This design was run with a modified .lib file in place of the original IHP SG13G2 PDK's. Gate delays, capacitances and power were changed (see the excerpt below), so these are not the results of the original IHP SG13G2. The PDK's .lef, .gds and wire RC files are unchanged.

===== src/rtl/imem_loader.sv =====
// imem_loader: assembles a big-endian byte stream into IMEM words and holds the CPU until the load ends; optional checksum via IMEM_LOAD_CHECKSUM_EN
module imem_loader #(
    parameter int DATA_WIDTH = 32,
    parameter int DEPTH      = 32,
    parameter int ADDR_WIDTH = 5
) (
    input  logic                  clk,
    input  logic                  rst_n,
    input  logic                  load_start,
    input  logic [15:0]           load_len,
    input  logic [7:0]            in_data,
    input  logic                  in_valid,
    output logic                  in_ready,
    output logic                  we,
    output logic [ADDR_WIDTH-1:0] waddr,
    output logic [DATA_WIDTH-1:0] wdata,
    output logic                  busy,
    output logic                  done,
    output logic                  err,
    output logic                  cpu_hold
);
    typedef enum logic [2:0] {
        IDLE,
        COLLECT,
        WRITE,
`ifdef IMEM_LOAD_CHECKSUM_EN
        CHECK,
`endif
        DONE
    } state_t;
    localparam logic [15:0] MAX_LEN = 16'(DEPTH);
    state_t state, state_nx;
    logic [15:0] len, cnt;
    logic [1:0] bidx;
    logic [DATA_WIDTH-1:0] word, word_nx;
    logic accept, start_ok;
`ifdef IMEM_LOAD_CHECKSUM_EN
    logic [DATA_WIDTH-1:0] sum;
`endif
    assign accept   = in_valid && in_ready;
    assign word_nx  = {word[DATA_WIDTH-9:0], in_data};
    assign start_ok = load_start && (state == IDLE || state == DONE);
    assign waddr    = cnt[ADDR_WIDTH-1:0];
    assign wdata    = word;
    // State register
    always_ff @(posedge clk or negedge rst_n) begin
        if (!rst_n) state <= IDLE;
        else        state <= state_nx;
    end
    // Next state and state-decoded outputs
    always_comb begin
        state_nx = state;
        in_ready = 1'b0;
        we       = 1'b0;
        busy     = 1'b0;
        done     = 1'b0;
        cpu_hold = 1'b1;
        case (state)
            IDLE, DONE: begin
                done     = state == DONE;
                cpu_hold = !(state == DONE && !err);
                if (load_start)
                    state_nx = (load_len == 16'd0 || load_len > MAX_LEN) ? DONE : COLLECT;
            end
            COLLECT: begin
                in_ready = 1'b1;
                busy     = 1'b1;
                if (accept && bidx == 2'd3) state_nx = WRITE;
            end
            WRITE: begin
                we   = 1'b1;
                busy = 1'b1;
`ifdef IMEM_LOAD_CHECKSUM_EN
                state_nx = (cnt + 16'd1 == len) ? CHECK : COLLECT;
`else
                state_nx = (cnt + 16'd1 == len) ? DONE : COLLECT;
`endif
            end
`ifdef IMEM_LOAD_CHECKSUM_EN
            CHECK: begin
                in_ready = 1'b1;
                busy     = 1'b1;
                if (accept && bidx == 2'd3) state_nx = DONE;
            end
`endif
            default: state_nx = IDLE;
        endcase
    end
    // Load parameters, byte assembly, word counter and error flag
    always_ff @(posedge clk or negedge rst_n) begin
        if (!rst_n) begin
            len  <= '0;
            cnt  <= '0;
            bidx <= '0;
            word <= '0;
            err  <= 1'b0;
`ifdef IMEM_LOAD_CHECKSUM_EN
            sum  <= '0;
`endif
        end else begin
            if (start_ok) begin
                len  <= load_len;
                cnt  <= '0;
                bidx <= '0;
                word <= '0;
                err  <= load_len > MAX_LEN;
`ifdef IMEM_LOAD_CHECKSUM_EN
                sum  <= '0;
`endif
            end
            if (accept) begin
                word <= word_nx;
                bidx <= bidx + 2'd1;
            end
            if (state == WRITE) begin
                cnt <= cnt + 16'd1;
`ifdef IMEM_LOAD_CHECKSUM_EN
                sum <= sum + word;
`endif
            end
`ifdef IMEM_LOAD_CHECKSUM_EN
            if (state == CHECK && accept && bidx == 2'd3) err <= (sum + word_nx) != '0;
`endif
        end
    end
endmodule


===== config.mk =====
export PLATFORM = ihp-sg13g2
export DESIGN_NAME = imem_loader
export DESIGN_NICKNAME = d
export VERILOG_FILES = /design/src/rtl/imem_loader.sv
export SDC_FILE = /design/constraint.sdc
export NUM_CORES = 1
export LEC_CHECK = 0
export BUFFER_PORTS_ARGS = -buffer_cell sg13g2_buf_2
export CAP_MARGIN = 20
export CORE_MARGIN = 22
export CORE_UTILIZATION = 50
export CTS_BUF_LIST = sg13g2_buf_4
export DETAILED_ROUTE_END_ITERATION = 8
export GPL_TIMING_DRIVEN = 0
export LIB_FILES = /design/modified/sg13g2_stdcell_typ_1p20V_25C.lib
export PLACE_DENSITY = 0.77
export SLEW_MARGIN = 10
export SYNTH_ARGS = -nofsm -noshare
export SYNTH_HDL_FRONTEND = slang
export SYNTH_SLANG_ARGS = --single-unit

===== constraint.sdc =====
create_clock -name clk -period 1.9 [get_ports clk]
set_input_delay 0.19 -clock clk [delete_from_list [all_inputs] [get_ports clk]]
set_output_delay 0.19 -clock clk [all_outputs]
set_load 0.05 [all_outputs]

===== ihp-sg13g2_excerpts/config.mk =====
# Excerpt of ihp-sg13g2/config.mk
# A value set with ?= is a default, which the design's own settings replace.
export DONT_USE_CELLS += \
sg13g2_lgcp_1 \
sg13g2_sighold \
sg13g2_slgcp_1 \
sg13g2_dfrbp_2
export IO_PLACER_V ?= Metal2
export IO_PLACER_H ?= Metal3
export MIN_ROUTING_LAYER    ?= Metal2
export MAX_ROUTING_LAYER    ?= Metal5

===== ihp-sg13g2_excerpts/tech.lef =====
# Excerpt of ihp-sg13g2/lef/sg13g2_tech.lef
LAYER Metal1
  TYPE ROUTING ;
  DIRECTION HORIZONTAL ;
  PITCH 0.42 ;
  WIDTH 0.16 ;
END Metal1
LAYER Metal2
  TYPE ROUTING ;
  DIRECTION VERTICAL ;
  PITCH 0.48 ;
  WIDTH 0.20 ;
END Metal2
LAYER Metal3
  TYPE ROUTING ;
  DIRECTION HORIZONTAL ;
  PITCH 0.42 ;
  WIDTH 0.20 ;
END Metal3
LAYER Metal4
  TYPE ROUTING ;
  DIRECTION VERTICAL ;
  PITCH 0.48 ;
  WIDTH 0.20 ;
END Metal4
LAYER Metal5
  TYPE ROUTING ;
  DIRECTION HORIZONTAL ;
  PITCH 0.42 ;
  WIDTH 0.20 ;
END Metal5
# Excerpt of ihp-sg13g2/lef/sg13g2_stdcell.lef
SITE CoreSite
  CLASS CORE ;
  SIZE 0.48 BY 3.78 ;
END CoreSite

===== ihp-sg13g2_excerpts/setRC.tcl =====
# Excerpt of ihp-sg13g2/setRC.tcl
# kohm/um and pF/um, for estimates until the routed wires are extracted.
set_layer_rc -layer Metal2 -resistance 2.53519E-03 -capacitance 1.69121E-04
set_layer_rc -layer Metal3 -resistance 1.54329E-03 -capacitance 1.82832E-04
set_layer_rc -layer Metal4 -resistance 6.31424E-04 -capacitance 1.66454E-04
set_layer_rc -layer Metal5 -resistance 6.84051E-04 -capacitance 8.57431E-05
set_wire_rc -signal -resistance 2.07259E-03 -capacitance 1.73072E-04
set_wire_rc -clock -resistance 2.48603E-03 -capacitance 1.44812E-04

===== ihp-sg13g2_excerpts/modified/cells.lib =====
/* modified .lib: these are not the original PDK's values */
/* An excerpt, not the whole library; the values are the modified ones that the flow read. It holds,
   for a selection of cell families, the type with the most total area after synthesis of run 1. It
   also covers part of the worst setup path after synthesis of run 1. Delay tables are given for
   some arcs of that path, cut to the rows and columns near its slews and loads. Where several
   tables fit an arc's edges, the slowest sets its delay; tables that set no delay on this path are
   left out. Further tables are examples, with their first few index points only. Everything else is
   left out. */
/* /design/modified/sg13g2_stdcell_typ_1p20V_25C.lib (modified) */
library (sg13g2_stdcell_typ_1p20V_25C) {
  delay_model : table_lookup;
  capacitive_load_unit (1,pf);
  leakage_power_unit : "1pW";
  time_unit : "1ns";
  voltage_unit : "1V";
  nom_voltage : 1.2;
  power_lut_template (POWER_7x7ds1) {
    variable_1 : input_transition_time;
    variable_2 : total_output_net_capacitance;
  }
  lu_table_template (TIMING_DELAY_7x7ds1) {
    variable_1 : input_net_transition;
    variable_2 : total_output_net_capacitance;
  }
  power_lut_template (passive_POWER_7x1ds1) {
    variable_1 : input_transition_time;
  }
  cell (sg13g2_a21oi_1) {
    area : 9.072;
    cell_leakage_power : 93.8711;
    pin (Y) {
      direction : "output";
      function : "!((A1*A2)+B1)";
    }
    pin (A1) {
      direction : "input";
      capacitance : 0.00337559;
    }
    pin (A2) {
      direction : "input";
      capacitance : 0.00341543;
    }
    pin (B1) {
      direction : "input";
      capacitance : 0.00322368;
    }
  }
  cell (sg13g2_a221oi_1) {
    area : 14.5152;
    pin (Y) {
      direction : "output";
      function : "!((A1*A2)+(B1*B2)+C1)";
      timing () {
        related_pin : "B2";
        timing_sense : negative_unate;
        timing_type : combinational;
        when : "(A1 * !A2 * B1 * !C1)";
        cell_fall (TIMING_DELAY_7x7ds1) {
          index_1 ("0.0966, 0.174");
          index_2 ("0.001, 0.0234, 0.039");
          values ( \
            "0.0912078, 0.207617, 0.281599", \
            "0.114484, 0.244788, 0.321545" \
          );
        }
      }
    }
    pin (A1) {
      direction : "input";
      capacitance : 0.00332254;
    }
    pin (A2) {
      direction : "input";
      capacitance : 0.00336277;
    }
    pin (B1) {
      direction : "input";
      capacitance : 0.00327547;
    }
    pin (B2) {
      direction : "input";
      capacitance : 0.00338306;
    }
    pin (C1) {
      direction : "input";
      capacitance : 0.00319861;
    }
  }
  cell (sg13g2_and2_1) {
    area : 9.072;
    cell_leakage_power : 85.3182;
    pin (X) {
      direction : "output";
      function : "(A*B)";
      timing () {
        related_pin : "A";
        timing_sense : positive_unate;
        timing_type : combinational;
        cell_rise (TIMING_DELAY_7x7ds1) {
          index_1 ("0.0186, 0.0966");
          index_2 ("0.001, 0.0234, 0.039");
          values ( \
            "0.0629826, 0.128328, 0.169846", \
            "0.0935628, 0.159833, 0.201278" \
          );
        }
      }
    }
    pin (A) {
      direction : "input";
      capacitance : 0.00348331;
    }
    pin (B) {
      direction : "input";
      capacitance : 0.00347448;
    }
  }
  cell (sg13g2_buf_1) {
    area : 7.2576;
    cell_leakage_power : 105.904;
    pin (X) {
      direction : "output";
      function : "A";
    }
    pin (A) {
      direction : "input";
      capacitance : 0.00251236;
    }
  }
  cell (sg13g2_buf_8) {
    area : 23.5872;
    pin (X) {
      direction : "output";
      function : "A";
      timing () {
        related_pin : "A";
        timing_sense : positive_unate;
        timing_type : combinational;
        cell_rise (TIMING_DELAY_7x7ds1) {
          index_1 ("0.0186, 0.0966");
          index_2 ("0.001, 0.1872");
          values ( \
            "0.0670445, 0.154453", \
            "0.112414, 0.201234" \
          );
        }
      }
    }
    pin (A) {
      direction : "input";
      capacitance : 0.00950802;
    }
  }
  cell (sg13g2_dfrbpq_1) {
    area : 48.9888;
    cell_leakage_power : 484.99;
    pin (Q) {
      direction : "output";
      function : "IQ";
      timing () {
        related_pin : "CLK";
        timing_sense : non_unate;
        timing_type : rising_edge;
        cell_rise (TIMING_DELAY_7x7ds1) {
          index_1 ("0.0186, 0.0966");
          index_2 ("0.001, 0.0234");
          values ( \
            "0.181322, 0.257005", \
            "0.224904, 0.301254" \
          );
        }
      }
    }
    pin (CLK) {
      direction : "input";
      capacitance : 0.00288047;
      internal_power () {
        rise_power (passive_POWER_7x1ds1) {
          index_1 ("0.0186, 0.0966");
          values ( \
            "0.00927931, 0.00895482" \
          );
        }
      }
    }
    pin (D) {
      direction : "input";
      capacitance : 0.0014764;
    }
    pin (RESET_B) {
      direction : "input";
      capacitance : 0.00529013;
    }
    ff (IQ,IQN) {
      clear : "RESET_B'";
      clocked_on : "CLK";
      next_state : "D";
    }
  }
  cell (sg13g2_inv_1) {
    area : 5.4432;
    cell_leakage_power : 56.0728;
    pin (Y) {
      direction : "output";
      function : "!(A)";
      timing () {
        related_pin : "A";
        timing_sense : negative_unate;
        timing_type : combinational;
        cell_rise (TIMING_DELAY_7x7ds1) {
          index_1 ("0.0186, 0.0966, 0.174");
          index_2 ("0.001, 0.0234, 0.039");
          values ( \
            "0.0316696, 0.130741, 0.197331", \
            "0.0613434, 0.196164, 0.265407", \
            "0.0761673, 0.247986, 0.325305" \
          );
        }
      }
    }
    pin (A) {
      direction : "input";
      capacitance : 0.00369901;
    }
  }
  cell (sg13g2_mux2_1) {
    area : 18.144;
    cell_leakage_power : 229.095;
    pin (X) {
      direction : "output";
      function : "(!S*A0)+(S*A1)";
      timing () {
        related_pin : "A0";
        timing_sense : positive_unate;
        timing_type : combinational;
        cell_rise (TIMING_DELAY_7x7ds1) {
          index_1 ("0.0186, 0.0966, 0.174");
          index_2 ("0.001, 0.0234, 0.039");
          values ( \
            "0.106535, 0.201764, 0.261622", \
            "0.154424, 0.250102, 0.31009", \
            "0.187012, 0.283894, 0.344075" \
          );
        }
      }
    }
    pin (A0) {
      direction : "input";
      capacitance : 0.00375374;
    }
    pin (A1) {
      direction : "input";
      capacitance : 0.00389422;
    }
    pin (S) {
      direction : "input";
      capacitance : 0.00681792;
    }
  }
  cell (sg13g2_nand3_1) {
    area : 9.072;
    cell_leakage_power : 58.4138;
    pin (Y) {
      direction : "output";
      function : "!(A*B*C)";
      internal_power () {
        related_pin : "C";
        rise_power (POWER_7x7ds1) {
          index_1 ("0.0186, 0.0966, 0.174");
          index_2 ("0.001, 0.0234, 0.039");
          values ( \
            "0.00149016, 0.00149771, 0.00147261", \
            "0.00135564, 0.00143011, 0.00142643", \
            "0.00139358, 0.00139437, 0.00141451" \
          );
        }
      }
    }
    pin (A) {
      direction : "input";
      capacitance : 0.00282217;
    }
    pin (B) {
      direction : "input";
      capacitance : 0.0029493;
    }
    pin (C) {
      direction : "input";
      capacitance : 0.00291959;
    }
  }
  cell (sg13g2_nand4_1) {
    area : 10.8864;
    pin (Y) {
      direction : "output";
      function : "!(A*B*C*D)";
      timing () {
        related_pin : "C";
        timing_sense : negative_unate;
        timing_type : combinational;
        cell_fall (TIMING_DELAY_7x7ds1) {
          index_1 ("0.0186, 0.0966, 0.174");
          index_2 ("0.001, 0.0234, 0.039");
          values ( \
            "0.0942357, 0.305966, 0.451749", \
            "0.12476, 0.341651, 0.487931", \
            "0.146088, 0.372672, 0.519778" \
          );
        }
      }
    }
    pin (A) {
      direction : "input";
      capacitance : 0.00281361;
    }
    pin (B) {
      direction : "input";
      capacitance : 0.00295013;
    }
    pin (C) {
      direction : "input";
      capacitance : 0.00296849;
    }
    pin (D) {
      direction : "input";
      capacitance : 0.00293935;
    }
  }
  cell (sg13g2_nor2_1) {
    area : 7.2576;
    cell_leakage_power : 64.6803;
    pin (Y) {
      direction : "output";
      function : "!(A+B)";
    }
    pin (A) {
      direction : "input";
      capacitance : 0.00370963;
    }
    pin (B) {
      direction : "input";
      capacitance : 0.00356125;
    }
  }
  cell (sg13g2_nor4_2) {
    area : 21.7728;
    pin (Y) {
      direction : "output";
      function : "!(A+B+C+D)";
      timing () {
        related_pin : "C";
        timing_sense : negative_unate;
        timing_type : combinational;
        cell_rise (TIMING_DELAY_7x7ds1) {
          index_1 ("0.174, 0.3294, 0.6408");
          index_2 ("0.001, 0.0468, 0.078");
          values ( \
            "0.170404, 0.541992, 0.782803", \
            "0.200079, 0.60597, 0.849042", \
            "0.239381, 0.721778, 0.979038" \
          );
        }
      }
    }
    pin (A) {
      direction : "input";
      capacitance : 0.00702583;
    }
    pin (B) {
      direction : "input";
      capacitance : 0.00697494;
    }
    pin (C) {
      direction : "input";
      capacitance : 0.00691991;
    }
    pin (D) {
      direction : "input";
      capacitance : 0.00675144;
    }
  }
  cell (sg13g2_o21ai_1) {
    area : 9.072;
    cell_leakage_power : 91.1808;
    pin (Y) {
      direction : "output";
      function : "!((A1+A2)*B1)";
      timing () {
        related_pin : "A2";
        timing_sense : negative_unate;
        timing_type : combinational;
        cell_rise (TIMING_DELAY_7x7ds1) {
          index_1 ("0.0186, 0.0966");
          index_2 ("0.001, 0.0234, 0.039");
          values ( \
            "0.0877257, 0.324546, 0.485604", \
            "0.131846, 0.377988, 0.539574" \
          );
        }
      }
      internal_power () {
        related_pin : "B1";
        rise_power (POWER_7x7ds1) {
          index_1 ("0.0186, 0.0966, 0.174");
          index_2 ("0.001, 0.0234");
          values ( \
            "0.00148448, 0.00193465", \
            "0.00135005, 0.00172776", \
            "0.00148002, 0.00160096" \
          );
        }
      }
    }
    pin (A1) {
      direction : "input";
      capacitance : 0.00458531;
    }
    pin (A2) {
      direction : "input";
      capacitance : 0.00454322;
    }
    pin (B1) {
      direction : "input";
      capacitance : 0.0043651;
    }
  }
  cell (sg13g2_or3_1) {
    area : 12.7008;
    cell_leakage_power : 159.719;
    pin (X) {
      direction : "output";
      function : "(A+B+C)";
    }
    pin (A) {
      direction : "input";
      capacitance : 0.00321685;
    }
    pin (B) {
      direction : "input";
      capacitance : 0.00313426;
    }
    pin (C) {
      direction : "input";
      capacitance : 0.00297982;
    }
  }
  cell (sg13g2_or4_1) {
    area : 14.5152;
    pin (X) {
      direction : "output";
      function : "(A+B+C+D)";
      timing () {
        related_pin : "A";
        timing_sense : positive_unate;
        timing_type : combinational;
        cell_fall (TIMING_DELAY_7x7ds1) {
          index_1 ("0.0966, 0.174");
          index_2 ("0.001, 0.0234");
          values ( \
            "0.229511, 0.323412", \
            "0.249911, 0.344489" \
          );
        }
      }
    }
    pin (A) {
      direction : "input";
      capacitance : 0.00320893;
    }
    pin (B) {
      direction : "input";
      capacitance : 0.00309647;
    }
    pin (C) {
      direction : "input";
      capacitance : 0.00305584;
    }
    pin (D) {
      direction : "input";
      capacitance : 0.00295404;
    }
  }
  cell (sg13g2_xnor2_1) {
    area : 14.5152;
    cell_leakage_power : 237.616;
    pin (Y) {
      direction : "output";
      function : "!(A^B)";
      timing () {
        related_pin : "B";
        timing_sense : positive_unate;
        timing_type : combinational;
        when : "A";
        cell_rise (TIMING_DELAY_7x7ds1) {
          index_1 ("0.3294, 0.6408, 1.263");
          index_2 ("0.001, 0.0234");
          values ( \
            "0.211048, 0.310741", \
            "0.26942, 0.378426", \
            "0.345829, 0.472025" \
          );
        }
      }
    }
    pin (A) {
      direction : "input";
      capacitance : 0.00652128;
    }
    pin (B) {
      direction : "input";
      capacitance : 0.00590244;
    }
  }
}

Results with the modified .lib:
* Use of the excerpt's cells after synthesis of run 1
Cells by type:
- dfrbpq_1 | number 69, area of all instances 3380.2 um2
- o21ai_1 | number 64, area of all instances 580.6 um2
- nand3_1 | number 50, area of all instances 453.6 um2
- mux2_1 | number 19, area of all instances 344.7 um2
- inv_1 | number 40, area of all instances 217.7 um2
- buf_1 | number 23, area of all instances 166.9 um2
- xnor2_1 | number 10, area of all instances 145.2 um2
- nand4_1 | number 12, area of all instances 130.6 um2
- nor2_1 | number 16, area of all instances 116.1 um2
- a21oi_1 | number 12, area of all instances 108.9 um2
- buf_8 | number 2, area of all instances 47.2 um2
- a221oi_1 | number 3, area of all instances 43.5 um2
- nor4_2 | number 2, area of all instances 43.5 um2
- or3_1 | number 3, area of all instances 38.1 um2
- and2_1 | number 4, area of all instances 36.3 um2
- or4_1 | number 1, area of all instances 14.5 um2
- types not in the excerpt (15) | number 73, area of all instances 725.7 um2
- all cells | number 403, area of all instances 6593.5 um2

* Worst setup path after synthesis of run 1, arc by arc
No wires, ideal clock.
Start of the path: kind reg2reg, clock arrival at the launching flip-flop 0.0000 ns
Arcs:
- dfrbpq_1 | pins CLK->Q, edge in and out rise->rise, input slew 0.0000 ns, fanout 1, load capacitance 0.0097 pF, cell delay 0.2002 ns
- buf_8 | pins A->X, edge in and out rise->rise, input slew 0.0585 ns, fanout 9, load capacitance 0.0309 pF, cell delay 0.1044 ns
- nand4_1 | pins C->Y, edge in and out rise->fall, input slew 0.0366 ns, fanout 4, load capacitance 0.0206 pF, cell delay 0.2872 ns
- nor4_2 | pins C->Y, edge in and out fall->rise, input slew 0.3073 ns, fanout 6, load capacitance 0.0230 pF, cell delay 0.3885 ns
- xnor2_1 | pins B->Y, edge in and out rise->rise, input slew 0.3563 ns, fanout 1, load capacitance 0.0035 pF, cell delay 0.2271 ns
- a221oi_1 | pins B2->Y, edge in and out rise->fall, input slew 0.1555 ns, fanout 1, load capacitance 0.0032 pF, cell delay 0.1214 ns
- or4_1 | pins A->X, edge in and out fall->fall, input slew 0.1460 ns, fanout 1, load capacitance 0.0043 pF, cell delay 0.2564 ns
- o21ai_1 | pins A2->Y, edge in and out fall->rise, input slew 0.0503 ns, fanout 1, load capacitance 0.0015 pF, cell delay 0.1107 ns
At the end point: arrival time 1.6958 ns, data required time 1.7401 ns, slack 0.0443 ns

Results with the modified .lib:
==> results of run 1 <==
==> layer usage <==
layer | track usage (%) | vias to the layer above | share of wire [%]
Metal3 | 12.3 | 156 | 43
Metal2 | 20.7 | 1599 | 51
Metal1 | - | 1757 | -
Metal5 | 0 | - | 0.087
Metal4 | 0.376 | 3 | 6.4
==> cells by family after synthesis <==
family / after synthesis / synth area share [%]
simple gates: 144 / 20.3
compound gates: 87 / 12.6
buf+inv: 71 / 7.71
flops: 69 / 51.3
mux: 19 / 5.23
xor+xnor: 13 / 2.86
==> cells in the mapped netlist, drive strengths merged <==
library cell  number  area (µm²)
a21o               6        76.2
nor2              16         116
mux2              19         345
or2                2        18.1
xor2               3        43.5
nor3              11        99.8
inv               40         218
dfrbpq            69        3380
nand3             50         454
nand3b             2        25.4
and2               4        36.3
a22oi              2        21.7
nor4               8         109
nand2             21         152
o21ai             64         581
a21oi             12         109
nand2b             7        63.5
and3               1        12.7
or3                4        52.6
xnor2             10         145
and4               2        29.0
nor2b              3        27.2
buf               31         290
or4                1        14.5
nand4             12         131
a221oi             3        43.5
==> how the worst max path moves through the flow <==
| stage | to | slack (ns) | cells past startpoint |
|---|---|---|---|
| floorplan | state[1] | 0.04 | 7 |
| global placement | cnt[14] | -0.52 | 7 |
| detailed placement | cnt[14] | -0.78 | 9 |
| CTS | state[1] | 0.001 | 8 |
| global route | state[1] | -0.13 | 11 |
| finish | state[1] | -0.05 | 11 |
==> flip-flops by register name (all words and copies together), names as in the netlist <==
register / cells
bidx: 2
cnt: 16
err: 1
len: 16
state: 2
wdata: 32
==> tightest hold or removal path: cells and delay by family <==
| kind | cells | cell delay (ns) |
|---|---|---|
| buffers and inverters | 2 | 0.12 |
| AO/OA/AOI/OAI | 1 | 0.09 |
==> layout by cell type, fill, tap and decap left out, drive strengths merged <==
| cell | Yosys | layout |
|---|---|---|
| nor4 | 8 | 8 |
| buf | 31 | 177 |
| xor2 | 3 | 3 |
| nor2 | 16 | 16 |
| nor2b | 3 | 3 |
| nand2b | 7 | 7 |
| nand4 | 12 | 12 |
| a221oi | 3 | 3 |
| and3 | 1 | 1 |
| or2 | 2 | 2 |
| and2 | 4 | 4 |
| xnor2 | 10 | 10 |
| o21ai | 64 | 64 |
| a22oi | 2 | 2 |
| inv | 40 | 51 |
| nand3 | 50 | 50 |
| or4 | 1 | 1 |
| a21o | 6 | 6 |
| and4 | 2 | 2 |
| mux2 | 19 | 19 |
| nor3 | 11 | 11 |
| dfrbpq | 69 | 69 |
| a21oi | 12 | 12 |
| nand2 | 21 | 21 |
| or3 | 4 | 4 |
| nand3b | 2 | 2 |
==> cell type report <==
class	instances	area [µm²]	area share [%]
plain buffers	25	207	2.53
clock buffers	17	247	3.02
repair buffers	135	1300	15.8
multi-input cells	263	2750	33.7
flip-flops and latches	69	3390	41.5
clock inverters	11	59.9	0.732
inverters	40	225	2.75
==> stage by stage <==
step                worst slack (ns)  hold WS [ns]  instance area (µm²)
CTS                          0.00104        0.0653                 8070
global placement              -0.515         0.352                 7230
detailed placement            -0.780         0.362                 7480
global route                  -0.128        0.0425                 8180
floorplan                     0.0443         0.303                 6590
finish                       -0.0473        0.0772                 8180
==> report_power, final <==
group / switching [mW] / internal (mW) / total [mW]
Combinational: 1.07 / 0.472 / 1.54
Sequential: 0.266 / 2.14 / 2.40
Clock: 0.372 / 0.293 / 0.665
Total: 1.71 / 2.90 / 4.61
==> repair_timing <==
item                                    4_1_cts  5_1_grt
setup buffers                                19       13
endpoints found under the setup margin       51       41
pin swaps                                    13       12
resized for setup                            44       16
gates cloned                                  0        0
==> impl_metrics.csv, run 1 <==
group,metric,value,unit
critical_path,worstPathArrival,2.16,ns
clock_tree,cts_tree,"built",
cells_and_area,syn2layout_area_growth,24.1,%
placement,dp_cells,508,
clock_tree,clk_latency,0.37,ns
critical_path,end_kind,"register",
drt,wl_metal4,951,µm
clock_tree,path_clk_slew,0.05,ns
critical_path,critPathTopFamily,"simple AND/OR/NAND/NOR gates",
status,violations,"fanout limit, setup timing",
timing,drv_fanout,1,
timing,rsz0062_at_grt,"yes",
floorplanning,tap-cell-count,0,
timing,clock.fmax,514,MHz
clock_tree,htree_levels,4,
grt,grt_pass1_wl,23200,µm
drt,remaining_drc_errors,0,
yosys,syn_avg_cell_area,16.4,µm²
cells_and_area,drive_above_1_share,23.6,%
cells_and_area,fin_nets,579,
critical_path,r2r_slack,-0.05,ns
grt,grt_pass1_vias,3451,
floorplanning,core,0.0130,mm²
yosys,synthCells,403,
floorplanning,die_area,0.0252,mm²
critical_path,ff2ff_path_depth,11,
critical_path,critPathMaxStageDelay,0.26,ns
cells_and_area,fin_util,62.9,%
timing,period_share,102,%
grt,grt_use_total,8.10,%
critical_path,critPathKind,"reg -> reg",
drt,ant_nets,0,
hold_path,hold_path_depth,3,
power_and_ir_drop,total_leakage_power,254,nW
clock_tree,root_buffer,"buf_4",
critical_path,cp-startpoint,"cnt[0]",
floorplanning,placementRows,30,
drt,first_iter_violations,250,
floorplanning,die_y,159,µm
hold_path,hold_end,"wdata[1]",
grt,antenna_found_initial,0,
timing,slew_headroom,76.9,%
floorplanning,die_w,159,µm
drt,routed_wl,14900,µm
cells_and_area,antennaDiodeCount,0,
floorplanning,ios,71,
drt,vias,3515,
drt,viasPerCell,6.28,
cells_and_area,n_fill_cell,659,
power_and_ir_drop,ir_drop,7.57,mV
cells_and_area,layoutNonFillerInstCount,560,
yosys,syn_area,0.00659,mm²
critical_path,worst_r2r_endpoint,"state[1]",
yosys,synth_cell_type_count,31,
grt,grt_overflow,0,
timing,drv_slew,0,
yosys,yosysSeqAreaShare,51.3,%
drt,wl_metal2,7600,µm
grt,grt_max_degree,17,
drt,wire_per_inst,26.7,µm
timing,setup_ws,-0.0473,ns
critical_path,worstSetupStartpointType,"register",
clock_tree,cts.hold.buffers_added,0,
timing,fin_crit,1.95,ns
timing,skew,0.00656,ns
critical_path,rr_startpoint,"cnt[0]",
clock_tree,cts.path.max_buffers,2,
timing,tns,-0.0473,ns
drt,metal3WireLength,6380,µm
yosys,syn_nets,431,
yosys,synth_seq_cells,69,
timing,setup-violations-final,1,
power_and_ir_drop,p_total,4.61,mW
critical_path,critPathSlowestCell,"dfrbpq_2",
hold_path,min-delay-start,"in_data[1]",
timing,tightest_slew,0.578,ns
critical_path,path_buf_inv,5,
placement,port_buffers,70,
floorplanning,initial_utilization,50.7,%
timing,hold_violations,0,
placement,hpwlAfterDp,11200,µm
yosys,yosys_warnings,1,
clock_tree,cts_sinks,69,
critical_path,path_cells,"buf_8 -> nand3_1 -> buf_4 -> buf_4 -> buf_8 -> nor4_2 -> buf_2 -> nand3b_1 -> nand4_1 -> nand3_1 -> o21ai_1",
clock_tree,cts_buffers,17,
hold_path,hold_class,"in -> reg",
status,run_status,"complete, but fails checks",
placement,gp_congestion,0.514,
run,cap_violations,0,
critical_path,path_max_fanout,8,
critical_path,cp_data_required_time,2.11,ns
drt,firstDrtPassIters,4,
power_and_ir_drop,powerDensity,563,mW/mm²
No activity file was read; power rests on OpenSTA's default activity.
==> run 2, diff against run 1 <==
--- a/config.mk
+++ b/config.mk
@@ -13,7 +13,7 @@
 export DETAILED_ROUTE_END_ITERATION = 8
 export GPL_TIMING_DRIVEN = 0
 export LIB_FILES = /design/modified/sg13g2_stdcell_typ_1p20V_25C.lib
-export PLACE_DENSITY = 0.77
+export PLACE_DENSITY_LB_ADDON = 0.08
 export SLEW_MARGIN = 10
 export SYNTH_ARGS = -nofsm -noshare
 export SYNTH_HDL_FRONTEND = slang
Results with the modified .lib:
==> impl_metrics.csv, run 2 (same netlist as run 1, synthesis figures left out) <==
group,metric,value,unit
status,run_status,"complete, but fails checks",
status,violations,"fanout limit, setup timing",
timing,drv_fanout,1,
timing,clock.fmax,525,MHz
power_and_ir_drop,total_leakage_power,252,nW
critical_path,worst-path-stages,9,
critical_path,worstPathArrival,2.09,ns
clock_tree,clk_latency,0.36,ns
floorplanning,tap-cell-count,0,
grt,grt_max_degree,17,
timing,slew_headroom,71.2,%
run,cap_violations,0,
critical_path,cp-startpoint,"cnt[7]",
timing,drv_slew,0,
placement,placed_cell_area,0.00748,mm²
power_and_ir_drop,powerDensity,562,mW/mm²
cells_and_area,antennaDiodeCount,0,
floorplanning,die_w,159,µm
placement,dp_cells,508,
placement,gp_congestion,0.537,
critical_path,critPathTopFamily,"simple AND/OR/NAND/NOR gates",
cells_and_area,layoutNonFillerInstCount,552,
power_and_ir_drop,p_clk_share,14.4,%
power_and_ir_drop,swShare,36.6,%
critical_path,critPathSlowestCell,"nor4_2",
cells_and_area,n_fill_cell,691,
hold_path,hold_class,"in -> reg",
critical_path,cp-endpoint,"state[1]",
cells_and_area,final_common_cell,"buf_2",
timing,setup-violations-final,1,
cells_and_area,design_area,0.00815,mm²
cells_and_area,largest_register_ff_count,32,
power_and_ir_drop,p_sw,1.68,mW
floorplanning,placementRows,30,
clock_tree,cts.hold.buffers_added,0,
drt,remaining_drc_errors,0,
timing,rsz0062_at_grt,"yes",
clock_tree,cts_sinks,69,
critical_path,worstSetupStartpointType,"register",
floorplanning,initial_utilization,50.7,%
timing,fin_crit,1.91,ns
floorplanning,die_area,0.0252,mm²
grt,grt_pass1_wl,22700,µm
placement,hpwlAfterDp,11100,µm
critical_path,rr_startpoint,"cnt[7]",
power_and_ir_drop,p_int,2.90,mW
timing,setup_ws,-0.00501,ns
critical_path,worst_r2r_endpoint,"state[1]",
grt,grt_use_total,7.91,%
clock_tree,path_clk_slew,0.05,ns
grt,grt_pass1_vias,3478,
critical_path,r2r_slack,-0.005,ns
cells_and_area,fin_nets,571,
floorplanning,die_y,159,µm
drt,routed_wl,14400,µm
timing,hold_violations,0,
drt,wl_metal2,7110,µm
critical_path,end_kind,"register",
power_and_ir_drop,power_frac_seq,52.0,%
drt,wire_per_inst,26.1,µm
drt,firstDrtPassIters,4,
critical_path,critPathMaxStageDelay,0.25,ns
clock_tree,cts_tree,"built",
timing,tightest_slew,0.721,ns
critical_path,critPathKind,"reg -> reg",
clock_tree,root_buffer,"buf_4",
drt,wl_metal4,425,µm
floorplanning,ios,71,
critical_path,path_cells,"buf_8 -> buf_16 -> nand4_1 -> buf_2 -> nor4_2 -> xnor2_1 -> a221oi_1 -> or4_1 -> o21ai_1",
drt,vias,3325,
drt,ant_nets,0,
power_and_ir_drop,comb_power_share,33.6,%
cells_and_area,final_cell_mix,"79 x buf_2, 65 x dfrbpq_1, 64 x o21ai_1, 56 x buf_1, 50 x nand3_1",
placement,dp_slack,-0.771,ns
drt,metal3WireLength,6860,µm
cells_and_area,drive_above_1_share,22.8,%
grt,antenna_found_initial,0,
timing,period_share,100,%
timing,skew,0.00595,ns
critical_path,cp_data_required_time,2.09,ns
clock_tree,cts_buffers,17,
grt,grt_overflow,0,
drt,viasPerCell,6.02,
drt,first_iter_violations,151,
cells_and_area,syn2layout_area_growth,23.6,%
power_and_ir_drop,ir_drop,3.74,mV
clock_tree,cts.path.max_buffers,2,
critical_path,ff2ff_path_depth,9,
critical_path,path_max_fanout,8,
clock_tree,htree_levels,4,
floorplanning,core,0.0130,mm²
timing,whs,0.0845,ns
critical_path,path_buf_inv,3,
placement,port_buffers,70,
-- run 2: stage by stage --
step | power [mW] | TNS (ns) | utilization [%]
3_3_place_gp | 3.82 | -6.59 | 55.6
3_5_place_dp | 3.90 | -9.57 | 57.5
2_1_floorplan | 3.39 | 0 | -
6_report | 4.58 | -0.00501 | 62.6
5_1_grt | 4.82 | -0.202 | 62.6
4_1_cts | 4.60 | -0.00716 | 61.8
-- run 2: worst min path at each step --
stage / endpoint / slack [ns] / cells past startpoint / startpoint
global route: len[3] / 0.05 / 2 / load_len[3]
global placement: wdata[27] / 0.35 / 2 / wdata[27]
CTS: wdata[6] / 0.07 / 3 / in_data[6]
detailed placement: wdata[28] / 0.36 / 2 / wdata[28]
floorplan: bidx[0] / 0.30 / 0 / rst_n
finish: wdata[6] / 0.08 / 3 / in_data[6]
-- run 2: layout make-up --
cell class	count	area (µm²)	share of cell area (%)
plain buffers	28	259	3.18
clock buffers	17	247	3.03
clock inverters	11	59.9	0.735
inverters	40	225	2.76
multi-input cells	263	2730	33.6
flip-flops and latches	69	3390	41.6
repair buffers	124	1240	15.2
-- run 2: power groups by stage --
stage               Sequential (mW)  Combinational, mW  Clock [mW]
detailed placement             2.41               1.49           0
global route                   2.42               1.66       0.739
floorplan                      2.69              0.699           0
global placement               2.40               1.42           0
CTS                            2.39               1.53       0.675
finish                         2.38               1.54       0.661
-- run 2: what timing repair did --
item,CTS,global route
pin swaps,10,10
gates resized for setup,40,11
endpoints found under the setup margin,30,32
cloned,0,0
setup buffers,13,6
-- run 2: metal layers --
layer   up-vias  part of all wire [%]  GRT usage (%)
Metal1     1739                     -              -
Metal2     1505                    49           18.7
Metal3       79                    48           13.4
Metal4        2                   2.9          0.143
Metal5        -                  0.24              0
-- run 2: worst min-delay path: stages --
cell and delay (ns):
buf_2 0.07, inv_1 0.05, o21ai_1 0.09
==> run 3, diff against run 2 <==
--- a/config.mk
+++ b/config.mk
@@ -5,11 +5,12 @@
 export SDC_FILE = /design/constraint.sdc
 export NUM_CORES = 1
 export LEC_CHECK = 0
+export ABC_AREA = 1
 export BUFFER_PORTS_ARGS = -buffer_cell sg13g2_buf_2
 export CAP_MARGIN = 20
 export CORE_MARGIN = 22
 export CORE_UTILIZATION = 50
-export CTS_BUF_LIST = sg13g2_buf_4
+export CTS_BUF_LIST = sg13g2_buf_8
 export DETAILED_ROUTE_END_ITERATION = 8
 export GPL_TIMING_DRIVEN = 0
 export LIB_FILES = /design/modified/sg13g2_stdcell_typ_1p20V_25C.lib
Results with the modified .lib:
==> impl_metrics.csv, run 3 <==
group,metric,value,unit
status,run_status,"complete, but fails checks",
status,violations,"fanout limit, setup timing",
critical_path,worst_r2r_endpoint,"state[1]",
placement,hpwlAfterDp,10200,µm
clock_tree,cts_buffers,17,
power_and_ir_drop,ir_drop,10.3,mV
timing,drv_fanout,1,
critical_path,r2r_slack,-0.42,ns
yosys,yosysMostFrequentCell,"nand2_1",
critical_path,worstPathArrival,2.47,ns
timing,tns,-0.730,ns
timing,rsz0062_at_grt,"yes",
floorplanning,die_y,154,µm
power_and_ir_drop,total_leakage_power,212,nW
yosys,yosys_warnings,1,
clock_tree,path_clk_slew,0.04,ns
yosys,yosysSeqAreaShare,56.2,%
drt,routed_wl,13300,µm
drt,vias,3086,
timing,drv_slew,0,
critical_path,cp_data_required_time,2.05,ns
timing,setup_ws,-0.424,ns
grt,grt_overflow,0,
cells_and_area,largest_register_ff_count,32,
cells_and_area,design_area,0.00770,mm²
grt,grt_max_degree,17,
grt,grt_pass1_wl,20800,µm
drt,remaining_drc_errors,0,
critical_path,critPathKind,"reg -> reg",
critical_path,rr_startpoint,"cnt[1]",
placement,port_buffers,70,
floorplanning,die_w,154,µm
cells_and_area,fin_nets,555,
timing,slew_headroom,86.0,%
clock_tree,cts_tree,"built",
power_and_ir_drop,p_total,5.40,mW
cells_and_area,syn2layout_area_growth,28.0,%
grt,grt_use_total,7.94,%
clock_tree,clk_latency,0.29,ns
yosys,synth_seq_cells,69,
hold_path,hold_class,"in -> reg",
yosys,synth-main-ff-cell,"dfrbpq_1",
grt,grt_pass1_vias,3123,
critical_path,end_kind,"register",
clock_tree,cts.hold.buffers_added,0,
timing,skew,0.00494,ns
timing,hold_violations,0,
hold_path,min-delay-start,"in_data[0]",
cells_and_area,antennaDiodeCount,0,
placement,placed_cell_area,0.00689,mm²
hold_path,hold_end,"wdata[0]",
placement,dp_slack,-0.696,ns
yosys,synthCells,386,
yosys,ys_top_cells_by_area,"dfrbpq_1 56%, nand2_1 12%, o21ai_1 8.4%",
floorplanning,core,0.0116,mm²
floorplanning,ios,71,
timing,tightest_slew,0.351,ns
yosys,syn_area,0.00602,mm²
yosys,syn_avg_cell_area,15.6,µm²
cells_and_area,fin_util,66.5,%
yosys,syn_nets,414,
floorplanning,initial_utilization,52.0,%
critical_path,ff2ff_path_depth,15,
timing,period_share,122,%
yosys,synth_top_area_share,56.2,%
cells_and_area,final_common_cell,"nand2_1",
timing,fin_crit,2.32,ns
cells_and_area,final_cell_mix,"96 x nand2_1, 81 x buf_2, 65 x dfrbpq_1, 56 x o21ai_1, 55 x inv_1",
clock_tree,cts.path.max_buffers,2,
cells_and_area,drive_above_1_share,26.3,%
floorplanning,placementRows,28,
timing,clock.fmax,430,MHz
placement,gp_congestion,0.527,
critical_path,worstSetupStartpointType,"register",
critical_path,path_max_fanout,4,
floorplanning,tap-cell-count,0,
drt,viasPerCell,5.71,
drt,first_iter_violations,177,
drt,wire_per_inst,24.7,µm
hold_path,hold_path_depth,3,
timing,setup-violations-final,4,
clock_tree,cts_sinks,69,
floorplanning,die_area,0.0236,mm²
clock_tree,htree_levels,4,
yosys,synth_top_cell_by_area,"dfrbpq_1",
yosys,synth_cell_type_count,23,
run,cap_violations,0,
grt,antenna_found_initial,0,
power_and_ir_drop,powerDensity,700,mW/mm²
clock_tree,root_buffer,"buf_8",
yosys,synth_commonest_cells,"102 x nand2_1, 69 x dfrbpq_1, 56 x o21ai_1",
drt,ant_nets,0,
drt,firstDrtPassIters,4,
run 3: cell types whose count changed after synthesis, sizes merged, moves of 7 or more:
cell / previous run / this run
nand3: 50 / 19
nor3: 11 / 2
nand2: 21 / 107
a21oi: 12 / 5
mux2: 19 / 9
o21ai: 64 / 56
nor2: 16 / 24
xnor2: 10 / 3
buf: 31 / 15
run 3: final cells by class:
class	instances	area [µm²]
sequential	69	3390
timing repair buffer	122	1100
clock inverter	15	81.6
buffer	15	140
fill	579	3880
inverter	46	269
multi-input combinational	256	2320
clock buffer	17	401
run 3: how the worst max path moves through the flow:
| stage | start | endpoint | slack, ns |
|---|---|---|---|
| after floorplan | cnt[0] | state[1] | -0.18 |
| after global placement | cnt[0] | state[1] | -0.57 |
| after detailed placement | cnt[0] | state[1] | -0.70 |
| after CTS | cnt[0] | state[1] | -0.33 |
| after global routing | cnt[2] | state[1] | -0.64 |
| final | cnt[1] | state[1] | -0.42 |
run 3: what timing repair did:
item	CTS	global route
gates resized for setup	28	8
pin swaps	18	9
endpoints found under the setup margin	61	31
endpoints found under the hold margin	0	0
setup buffers	25	1
run 3: per-layer routing:
layer	share of wire, %	wire length, µm	GRT usage [%]
Metal5	0	0	0
Metal4	3.3	436	0.272
Metal3	39	5260	11.1
Metal2	57	7630	21.7
run 3: cell families after synthesis:
| family | synth area share, % |
|---|---|
| xor gates and xnor gates | 1.45 |
| buffers and inverters | 6.06 |
| DFF | 56.2 |
| and+or+nand+nor | 24.2 |
| AOI/OAI and AO/OA | 9.38 |
| muxes | 2.71 |
run 3: worst max-delay path: stages, from the launching register on:
cell,delay [ns]
dfrbpq_2,0.24
nand3_1,0.11
buf_4,0.14
nor2_2,0.07
nand4_1,0.24
nor2_1,0.14
nand4_1,0.17
buf_4,0.16
nor2_2,0.10
nand4_1,0.19
nand2_1,0.14
xor2_1,0.19
nand3_1,0.12
nand2_1,0.07
nand2_1,0.07
nand2_1,0.05
run 3: where the power goes:
group	internal (mW)	switching, mW
Clock	0.573	0.451
Combinational	0.571	1.37
Sequential	2.20	0.232
run 3: metrics by stage:
stage,hold slack [ns],cells
6_report,0.121,540
5_1_grt,0.102,540
4_1_cts,0.0988,539
3_5_place_dp,0.361,482
3_3_place_gp,0.355,456
2_1_floorplan,0.303,386
